===== src/rtl/ttni_fault_injector.sv =====
// TTNI gateway fault injector: one registered valid/ready stage that can
// corrupt a field of selected words. An arm/skip/count sequencer decides
// which accepted words are faulted.
module ttni_fault_injector #(
  parameter int DATA_W    = 34,
  parameter int FIELD_LSB = 28,
  parameter int FIELD_W   = 4,
  parameter int CNT_W     = 16
) (
  input  logic              clk,
  input  logic              rst,
  input  logic [DATA_W-1:0] in_data,
  input  logic              in_valid,
  output logic              in_ready,
  output logic [DATA_W-1:0] out_data,
  output logic              out_valid,
  input  logic              out_ready,
  input  logic              cfg_en,
  input  logic              cfg_arm,
  input  logic [1:0]        cfg_mode,
  input  logic [FIELD_W-1:0] cfg_value,
  input  logic [CNT_W-1:0]  cfg_skip,
  input  logic [CNT_W-1:0]  cfg_count,
  output logic              active,
  output logic              done,
  output logic [CNT_W-1:0]  inj_cnt
);

  localparam logic [1:0] S_IDLE   = 2'd0;
  localparam logic [1:0] S_WAIT   = 2'd1;
  localparam logic [1:0] S_INJECT = 2'd2;
  localparam logic [1:0] S_DONE   = 2'd3;

  localparam logic [1:0] M_PASS  = 2'd0;
  localparam logic [1:0] M_FORCE = 2'd1;
  localparam logic [1:0] M_XOR   = 2'd2;
  localparam logic [1:0] M_DROP  = 2'd3;

  logic [1:0]         state_q, state_d;
  logic [CNT_W-1:0]   skip_q, skip_d;
  logic [CNT_W-1:0]   rem_q, rem_d;
  logic [CNT_W-1:0]   inj_q, inj_d;
  logic [1:0]         mode_q, mode_d;
  logic [FIELD_W-1:0] value_q, value_d;
  logic [DATA_W-1:0]  data_q, data_d;
  logic               vld_q, vld_d;

  logic               accept;
  logic               fault_now;
  logic [DATA_W-1:0]  faulted;

  assign in_ready  = !vld_q | out_ready;
  assign accept    = in_valid & in_ready;
  assign out_data  = data_q;
  assign out_valid = vld_q;
  assign active    = (state_q == S_WAIT) | (state_q == S_INJECT);
  assign done      = (state_q == S_DONE);
  assign inj_cnt   = inj_q;

  // A word is faulted only while enabled and the sequencer has run out of skips.
  assign fault_now = cfg_en & accept &
                     (((state_q == S_WAIT) & (skip_q == '0)) | (state_q == S_INJECT));

  // Field corruption using the shadowed mode/value; other bits untouched.
  always_comb begin
    faulted = in_data;
    case (mode_q)
      M_FORCE: faulted[FIELD_LSB +: FIELD_W] = value_q;
      M_XOR:   faulted[FIELD_LSB +: FIELD_W] = in_data[FIELD_LSB +: FIELD_W] ^ value_q;
      default: faulted = in_data;
    endcase
  end

  // Output register: load on acceptance, drain when consumed; drops never assert valid.
  always_comb begin
    data_d = data_q;
    vld_d  = vld_q;
    if (accept) begin
      if (fault_now && (mode_q == M_DROP)) begin
        vld_d = 1'b0;
      end else begin
        vld_d  = 1'b1;
        data_d = fault_now ? faulted : in_data;
      end
    end else if (out_ready) begin
      vld_d = 1'b0;
    end
  end

  // Sequencer next-state: disable beats acceptance, acceptance beats arm.
  always_comb begin
    state_d = state_q;
    skip_d  = skip_q;
    rem_d   = rem_q;
    inj_d   = inj_q;
    mode_d  = mode_q;
    value_d = value_q;
    if (fault_now && (inj_q != '1)) inj_d = inj_q + 1'b1;
    if (!cfg_en) begin
      state_d = S_IDLE;
    end else begin
      case (state_q)
        S_WAIT: begin
          if (accept) begin
            if (skip_q != '0) begin
              skip_d = skip_q - 1'b1;
            end else begin
              state_d = (rem_q == CNT_W'(1)) ? S_DONE : S_INJECT;
              if (rem_q != '0) rem_d = rem_q - 1'b1;
            end
          end
        end
        S_INJECT: begin
          if (accept) begin
            if (rem_q == CNT_W'(1)) begin
              state_d = S_DONE;
              rem_d   = '0;
            end else if (rem_q != '0) begin
              rem_d = rem_q - 1'b1;
            end
          end
        end
        default: begin
          // IDLE and DONE: acceptance never transitions, so arm applies.
          if (cfg_arm) begin
            state_d = S_WAIT;
            skip_d  = cfg_skip;
            rem_d   = cfg_count;
            inj_d   = '0;
            mode_d  = cfg_mode;
            value_d = cfg_value;
          end
        end
      endcase
    end
  end

  // State and datapath registers with synchronous reset.
  always_ff @(posedge clk) begin
    if (rst) begin
      state_q <= S_IDLE;
      skip_q  <= '0;
      rem_q   <= '0;
      inj_q   <= '0;
      mode_q  <= M_PASS;
      value_q <= '0;
      data_q  <= '0;
      vld_q   <= 1'b0;
    end else begin
      state_q <= state_d;
      skip_q  <= skip_d;
      rem_q   <= rem_d;
      inj_q   <= inj_d;
      mode_q  <= mode_d;
      value_q <= value_d;
      data_q  <= data_d;
      vld_q   <= vld_d;
    end
  end

endmodule


===== config.mk =====
export PLATFORM = ihp-sg13g2
export DESIGN_NAME = ttni_fault_injector
export DESIGN_NICKNAME = d
export VERILOG_FILES = /design/src/rtl/ttni_fault_injector.sv
export SDC_FILE = /design/constraint.sdc
export NUM_CORES = 1
export LEC_CHECK = 0
export ABC_AREA = 1
export BUFFER_PORTS_ARGS = -buffer_cell sg13g2_buf_4
export CAP_MARGIN = 20
export CORE_UTILIZATION = 40
export DETAILED_ROUTE_END_ITERATION = 8
export GPL_ROUTABILITY_DRIVEN = 1
export SYNTH_ARGS = -nofsm -noshare
export SYNTH_HDL_FRONTEND = slang
export SYNTH_SLANG_ARGS = --single-unit

===== constraint.sdc =====
create_clock -name clk -period 3.5 [get_ports clk]
set_clock_uncertainty 0.2 [all_clocks]
set_input_delay 0.7 -clock clk [delete_from_list [all_inputs] [get_ports clk]]
set_output_delay 0.7 -clock clk [all_outputs]
set_load 0.05 [all_outputs]

==> qor.csv, run 1 <==
metric,value,unit
area taken by flip-flops and latches,0.00446,sq mm
largest net degree at the start of global routing,17,
routed len/inst,21.7,microns
Setup-failing EPs final,0,
Peak VDD IR,0.00984,V
Critical Path AT,2.68,ns
syn_area_per_cell,15.0,sq um
Setup crit end kind,flip-flop,
WL final,18.1,mm
DIE AREA,0.0333,sq mm
register area share after synthesis,51.2,%
# fillers,1179,
clock buffer depth,2,
area of the multi-input gates,0.00346,sq mm
final instance area,0.0120,sq mm
I/O pin count,132,
ANT cells,0,
Worst Setup Start Kind,flip-flop,
"Req. time, crit path",3.47,ns
core area,0.0211,sq mm
Tap Cells,0,
critical setup path kind,flip-flop to flip-flop,
share of layout cells above drive strength 1,20.0,%
initial antenna violation count,0,
post-CTS setup buffer count,0,
HP Class,flip-flop to flip-flop,
slowest cell delay on critical path,0.22,ns
status,"finished, violations left",
fmax,369,MHz
Residual DRC,0,
crit-path cells,nor2_2 -> nand3_1 -> nor3_2 -> nand3_1 -> nor3_2 -> nand3_1 -> nor3_2 -> nand3_1 -> nand2_2 -> nand4_1 -> nand2_2 -> buf_1 -> buf_1 -> buf_1 -> o21ai_1 -> a21oi_1,
Seq cells post-synth,91,
worst skew pair latency,0.30,ns
most frequent CP cell,nand3_1,
max-fanout violation count,1,
CTS root buffer,buf_8,
TNS Setup,0,ns
Die W,183,microns
"Top FF cell, synth",dfrbpq_1,
Top delay family on crit path,simple AND/OR/NAND/NOR gates,
Yosys Warn Count,1,
DP HPWL,14.8,mm
NumNets Final,907,
Layout area overhead,38.1,%
Vias per Instance,5.26,
placed cell area,0.0112,sq mm
max cap viols,0,
failing checks,fanout limit,
H-tree depth,4,
vias after detailed routing,4375,
TritonCTS Sinks,91,
FP Rows,38,
Post-CTS Hold Fix Bufs,0,
Initial Utilization,41.3,%
critical path buffer and inverter count,3,
Slew Limit Headroom,88.6,%
number of buffers created by CTS,17,
Buffers on Ports,131,
Die Y,183,microns
Slowest cell on crit path,dfrbpq_1,
Global Route Usage Sum,7.47,%
Final Slew Violations,0,
Final period util,77.5,%
critical path peak fanout,8,
CTS tree,done,
Mapped Area,0.00871,sq mm
number of iterations in the first detailed-routing pass,4,
global-route wire length before repair,28.3,mm
GPL Wtd Cong,0.524,
final hold vios,0,
post-synthesis cell type count,32,
Post-Synthesis Cells,580,
vias in the first global route,4467,
leakage,644,nW
CTS resizes,0,
actual slew at the worst max-slew pin,0.287,ns
DRT antenna net count,0,
initial DRC count,228,
power density over cell area,247,mW/mm^2
"Clk pin slew, worst setup/hold paths",0.03,ns
unrepaired setup endpoints after global routing,false,
"Remaining Overflow, GRT",0,
fin crit period,2.71,ns
worst reg-to-reg setup slack,0.79,ns
==> layout make-up <==
class                   instances  share of cell area, %
flip-flops and latches         91                   37.1
clock inverters                 5                  0.226
inverters                      88                   4.02
tie cells                      91                   5.50
multi-input cells             371                   28.8
clock buffers                  17                   6.23
repair buffers                169                   18.1
==> synth_stat cells, types with 13 or more instances <==
cell / instances / area [sq um]
o21ai_1: 94 / 853
dfrbpq_1: 91 / 4460
inv_1: 86 / 468
a21oi_1: 83 / 753
nor2_1: 39 / 283
nand2_1: 35 / 254
nor3_1: 20 / 181
a22oi_1: 16 / 174
buf_1: 16 / 116
nand3_1: 16 / 145
xnor2_1: 14 / 203
nor2b_1: 13 / 118
==> worst min-delay path, cell delays in order (launching register included) <==
cell	delay, ns
dfrbpq_1	0.17
a21oi_1	0.04
nor3_1	0.04
==> routing by layer <==
metal / GRT usage, % / wire length, microns / vias up
Metal5: 0 / 0 / -
Metal2: 18.6 / 9780 / 1918
Metal3: 11.9 / 8140 / 43
Metal1: - / - / 2414
Metal4: 0.0539 / 168 / 0
==> logic make-up after synthesis <==
family / share of synthesized area (%)
AOI/OAI and AO/OA: 20.8
and+or+nand+nor: 16.0
buffers and inverters: 8.92
DFF: 51.2
xor gates and xnor gates: 3.00
other: 0.0834
==> placed cells by master, fill, tap and decap left out, drive strengths merged, types with 4 or more instances in the layout <==
master,n
buf,186
dfrbpq,91
tiehi,91
nor2b,15
nor3,25
xnor2,14
nand2,39
nor2,43
nand3,16
a21oi,83
nand2b,8
xor2,4
inv,93
o21ai,94
a22oi,16
==> stage by stage <==
step,cells,hold WS [ns],worst slack [ns],util [%],power (mW)
detailed placement,810,0.0814,0.798,53.3,1.96
CTS,832,0.0902,0.790,57.0,2.99
global placement,810,0.0786,0.941,53.3,1.95
floorplan,670,0.0689,1.41,-,1.82
global route,832,0.103,0.452,57.0,3.08
finish,832,0.0862,0.788,57.0,2.96
==> state kept, by name (all words and copies together) (netlist names) <==
name / cells
mode_q: 2
out_data: 34
skip_q: 16
value_q: 4
state_q: 2
inj_cnt: 16
rem_q: 16
out_valid: 1
==> where the power goes <==
part	switching (mW)	total, mW	internal [mW]
logic	0.241	0.408	0.167
clock network	0.328	1.02	0.689
registers	0.0370	1.54	1.50
==> final timing paths <==
kind / startpoint / endpoint / cells past startpoint
max: skip_q[0] / out_data[0] / 16
min: skip_q[15] / skip_q[15] / 2
max reg2reg: skip_q[0] / out_data[0] / 16
min reg2reg: skip_q[15] / skip_q[15] / 2
Note: power is estimated with default switching activity, not from simulation.
==> run 2: changes to the inputs <==
==> constraint.sdc (replaced) <==
create_clock -name clk -period 2.75 [get_ports clk]
set_clock_uncertainty 0.2 [all_clocks]
set_input_delay 0.55 -clock clk [delete_from_list [all_inputs] [get_ports clk]]
set_output_delay 0.55 -clock clk [all_outputs]
set_load 0.05 [all_outputs]
==> run 2 against run 1 <==
Compared with the run above: maximum frequency rose by 8.5%; global-route usage rose by 0.14 points; cell area rose by 0.68%; flip-flop and latch count did not move; sequential share of layout area fell by 0.25 points; critical path type unchanged; the run still ends with fanout limit unresolved; critical endpoint is now out_data[14].
==> qor.csv, run 2 (synthesized netlist as in run 1, its figures left out) <==
metric,value,unit
status,"finished, violations left",
failing checks,fanout limit,
TritonCTS Sinks,91,
Metal3 Resource Use GR,12.0,%
Final Slew Violations,0,
NumNets Final,914,
Metal2 WL,9.89,mm
DRT antenna net count,0,
Reg-to-Reg End,out_data[14],
WL final,18.3,mm
max reg flops,34,
"Clk pin slew, worst setup/hold paths",0.03,ns
Global Route Usage Sum,7.61,%
routed wl Metal4,255,microns
fmax,400,MHz
routed len/inst,21.8,microns
global route hottest layer,Metal2,
Hold Path Depth,2,
GR Util Metal2,19.2,%
unrepaired setup endpoints after global routing,false,
Peak VDD IR,0.00862,V
I/O pin count,132,
final instance area,0.0121,sq mm
vias in the first global route,4534,
leakage,635,nW
Layout area overhead,39.0,%
"Remaining Overflow, GRT",0,
share of layout cells above drive strength 1,20.5,%
HP Start,out_data[22],
Slew Limit Headroom,88.0,%
DP HPWL,15.0,mm
clock buffer depth,2,
H-tree depth,4,
Die Y,183,microns
Final period util,90.9,%
initial antenna violation count,0,
GR Util Metal4,0,%
Buffers on Ports,131,
CTS root buffer,buf_8,
# fillers,1197,
Die W,183,microns
"Req. time, crit path",2.72,ns
"commonest non-fill, non-tap cell in the layout",buf_4,
Initial Utilization,41.3,%
actual slew at the worst max-slew pin,0.302,ns
core area,0.0211,sq mm
Setup-failing EPs final,0,
Vias per Instance,5.25,
GPL Wtd Cong,0.527,
Worst Setup Start Kind,flip-flop,
Residual DRC,0,
HP Class,flip-flop to flip-flop,
DIE AREA,0.0333,sq mm
initial DRC count,250,
placed cell area,0.0113,sq mm
Metal3 Routed Length,8.19,mm
CTS tree,done,
ANT cells,0,
placed cell count,812,
global-route wire length before repair,29.3,mm
number of iterations in the first detailed-routing pass,4,
worst reg-to-reg setup slack,0.25,ns
FP Rows,38,
worst skew pair latency,0.30,ns
max-fanout violation count,1,
most frequent cells in the layout,"buf_4, o21ai_1, inv_1, dfrbpq_1, tiehi",
critical setup path kind,flip-flop to flip-flop,
number of buffers created by CTS,17,
Tap Cells,0,
TNS Setup,0,ns
power density over cell area,312,mW/mm^2
Final Non-Filler Cells,839,
Setup crit end kind,flip-flop,
CP Launch Point,skip_q[0],
fin crit period,2.50,ns
Critical R2R Launch,skip_q[0],
vias after detailed routing,4402,
critical path peak fanout,8,
final hold vios,0,
R2R depth,16,
Worst Hold Path EP,out_data[22],
largest net degree at the start of global routing,17,
max cap viols,0,
Critical Path AT,2.47,ns
[run 2: worst max-delay path: stages, from the launching register on]
cell	delay [ns]
dfrbpq_1	0.22
nor2_2	0.09
nand3_1	0.18
nor3_2	0.13
nand3_1	0.18
nor3_2	0.14
nand3_1	0.16
nor3_2	0.11
nand3_1	0.13
nand2_2	0.07
nand4_1	0.09
buf_2	0.11
nand2_2	0.07
buf_8	0.10
buf_1	0.17
o21ai_1	0.10
a21oi_1	0.10
[run 2: metrics by stage]
stage	util (%)	power (mW)	hold WS (ns)	worst slack [ns]
2_1_floorplan	-	2.31	0.0689	0.661
3_3_place_gp	53.5	2.48	0.0772	0.353
3_5_place_dp	53.5	2.49	0.0822	0.244
4_1_cts	57.1	3.80	0.0912	0.164
5_1_grt	57.4	3.92	0.112	0.0541
6_report	57.4	3.78	0.0880	0.250
[run 2: area by class of cell]
class / instances / area (sq um) / area share [%]
tie: 91 / 660 / 5.46
clock inverter: 5 / 27.2 / 0.225
sequential: 91 / 4460 / 36.8
clock buffer: 17 / 749 / 6.19
timing repair buffer: 176 / 2260 / 18.7
inverter: 88 / 483 / 3.99
multi-input combinational: 371 / 3460 / 28.6
[run 2: report_power, final]
group | switching [mW] | internal (mW)
combinational | 0.308 | 0.218
clock | 0.412 | 0.876
sequential | 0.0473 | 1.91
total | 0.768 | 3.01
[run 2: routing by layer]
layer   part of all wire (%)  vias up
Metal5                     0        -
Metal4                   1.4        0
Metal3                    45       56
Metal2                    54     1923
Metal1                     -     2423
[run 2: timing repair]
action                                 4_1_cts  5_1_grt
endpoints found under the hold margin        0        0
setup endpoints to repair                    0       16
hold buffers                                 0        0
setup buffers                                0        5
resized for setup                            0        0
[run 2: worst max-delay path by stage]
stage,endpoint,slack [ns]
after floorplan,inj_cnt[9],0.66
after global placement,inj_cnt[11],0.35
after detailed placement,out_data[14],0.24
after CTS,out_data[14],0.16
after global routing,out_data[14],0.05
final,out_data[14],0.25
==> run 3: changes to the inputs <==
--- a/config.mk
+++ b/config.mk
@@ -8,6 +8,7 @@
 export ABC_AREA = 1
 export BUFFER_PORTS_ARGS = -buffer_cell sg13g2_buf_4
 export CAP_MARGIN = 20
+export CORE_ASPECT_RATIO = 0.6
 export CORE_UTILIZATION = 40
 export DETAILED_ROUTE_END_ITERATION = 8
 export GPL_ROUTABILITY_DRIVEN = 1
==> run 3 against run 2 <==
Compared with the run above: the run still ends with fanout limit unresolved; via count rose by 2.3%; flip-flop and latch count is the same; sequential share of layout area down 0.18 points; combinational power is 2% higher; hold slack better by 0.00082 ns; die area rose by 1.0%; wire length up 2.8%; clock power hardly changed; largest power group unchanged; total power rose by 0.39%; cell area rose by 0.50%; first-iteration DRC count is 22% higher.
==> qor.csv, run 3 (synthesized netlist as in run 1, its figures left out) <==
metric,value,unit
Global Route Usage Sum,7.65,%
critical setup path kind,flip-flop to flip-flop,
# fillers,1123,
status,"finished, violations left",
Slowest cell on crit path,dfrbpq_1,
ANT cells,0,
HP Class,flip-flop to flip-flop,
Reg-to-Reg End,out_data[24],
Die W,225,microns
TNS Setup,0,ns
fin crit period,2.53,ns
failing checks,fanout limit,
Seq pwr share,51.8,%
routed len/inst,22.3,microns
DRT antenna net count,0,
max cap viols,0,
Critical Path AT,2.48,ns
HP Start,out_data[19],
Hold Path Depth,2,
share of layout cells above drive strength 1,20.6,%
most frequent cells in the layout,"buf_4, o21ai_1, inv_1, dfrbpq_1, tiehi",
Setup crit end kind,flip-flop,
Worst Setup Start Kind,flip-flop,
crit-path cells,nor2_2 -> nand3_1 -> nor3_2 -> nand3_1 -> nor3_2 -> nand3_1 -> nor3_2 -> nand3_1 -> nand2_2 -> nand4_1 -> nand2_2 -> buf_2 -> buf_8 -> o21ai_1 -> a21oi_1,
Final period util,91.8,%
placed cell count,817,
number of iterations in the first detailed-routing pass,4,
Slew Limit Headroom,89.6,%
area taken by flip-flops and latches,0.00446,sq mm
Comb power frac,14.2,%
final hold vios,0,
initial DRC count,306,
DIE AREA,0.0337,sq mm
hold_ws,0.0888,ns
P_int,3.01,mW
FP Rows,29,
"commonest non-fill, non-tap cell in the layout",buf_4,
Die Y,149,microns
DP HPWL,15.5,mm
actual slew at the worst max-slew pin,0.260,ns
critical path buffer and inverter count,2,
Final Non-Filler Cells,844,
leakage,626,nW
I/O pin count,132,
max reg flops,34,
WL final,18.8,mm
largest net degree at the start of global routing,17,
"Remaining Overflow, GRT",0,
most frequent CP cell,nand3_1,
Vias per Instance,5.33,
number of buffers created by CTS,17,
sw frac,20.5,%
power density over cell area,312,mW/mm^2
Post-CTS Hold Fix Bufs,0,
Peak VDD IR,0.00564,V
TritonCTS Sinks,91,
Top delay family on crit path,simple AND/OR/NAND/NOR gates,
Final Slew Violations,0,
worst reg-to-reg setup slack,0.22,ns
GPL Wtd Cong,0.494,
core area,0.0208,sq mm
fmax,396,MHz
Setup-failing EPs final,0,
Initial Utilization,41.8,%
max-fanout violation count,1,
CTS root buffer,buf_8,
initial antenna violation count,0,
Tap Cells,0,
Critical R2R Launch,skip_q[0],
H-tree depth,4,
critical path peak fanout,8,
vias after detailed routing,4502,
Buffers on Ports,131,
area of the multi-input gates,0.00347,sq mm
Layout area overhead,39.7,%
worst skew pair latency,0.29,ns
Residual DRC,0,
"Clk pin slew, worst setup/hold paths",0.03,ns
Clk pwr share,34.0,%
CTS tree,done,
vias in the first global route,4602,
"Req. time, crit path",2.71,ns
clock buffer depth,2,
Worst Hold Path EP,out_data[19],
global-route wire length before repair,29.6,mm
Crit path depth,15,
"worst slack, placed",0.177,ns
slowest cell delay on critical path,0.22,ns
Final WS setup,0.224,ns
sw power,0.778,mW
NumNets Final,919,
R2R depth,15,
-- run 3: cell types whose count changed in the layout (fill, tap and decap cells not counted) --
cell / previous run / this run
buf_1: 39 / 43
buf_8: 2 / 3
nor3_1: 20 / 19
nor3_2: 5 / 6
-- run 3: cell type report --
cell class / instances / share of cell area [%]
tie cells: 91 / 5.43
multi-input cells: 371 / 28.5
flip-flops and latches: 91 / 36.7
inverters: 88 / 3.97
repair buffers: 181 / 19.0
clock buffers: 17 / 6.16
clock inverters: 5 / 0.224
-- run 3: how the worst max path moves through the flow --
stage | start | to | slack, ns
2_1_floorplan | skip_q[0] | inj_cnt[9] | 0.66
3_3_place_gp | skip_q[0] | out_data[30] | 0.34
3_5_place_dp | skip_q[0] | out_data[29] | 0.18
4_1_cts | skip_q[0] | out_data[29] | 0.16
5_1_grt | skip_q[0] | inj_cnt[9] | -0.03
6_report | skip_q[0] | out_data[24] | 0.22
-- run 3: per-stage QoR --
stage | power (mW) | cell area [sq um] | util (%)
finish | 3.79 | 12200 | 58.4
global route | 3.94 | 12200 | 58.4
floorplan | 2.31 | 9360 | -
detailed placement | 2.50 | 11300 | 54.4
global placement | 2.49 | 11300 | 54.4
CTS | 3.81 | 12100 | 58.1
-- run 3: timing repair --
| action | in CTS | in global routing |
|---|---|---|
| endpoints found under the setup margin | 0 | 38 |
| gates resized for setup | 0 | 1 |
| hold endpoints to repair | 0 | 0 |
| setup buffers | 0 | 5 |
-- run 3: power groups by stage --
stage                     registers [mW]  clock network, mW  logic, mW
after floorplan                     2.02                  0      0.287
after global routing                1.97               1.38      0.594
final                               1.96               1.29      0.538
after CTS                           1.96               1.32      0.530
after global placement              1.97                  0      0.517
after detailed placement            1.98                  0      0.527
-- run 3: tightest hold or removal path: stages, from the launching register on --
cell and delay (ns):
dfrbpq_1 0.18, inv_1 0.03, a21oi_1 0.05
-- run 3: metal layers --
layer	part of all wire [%]	GRT usage, %	vias up	routed length [microns]
Metal2	50	18.0	1979	9390
Metal1	-	-	2437	-
Metal4	2.6	0	0	490
Metal5	0	0	-	0
Metal3	48	13.2	86	8960
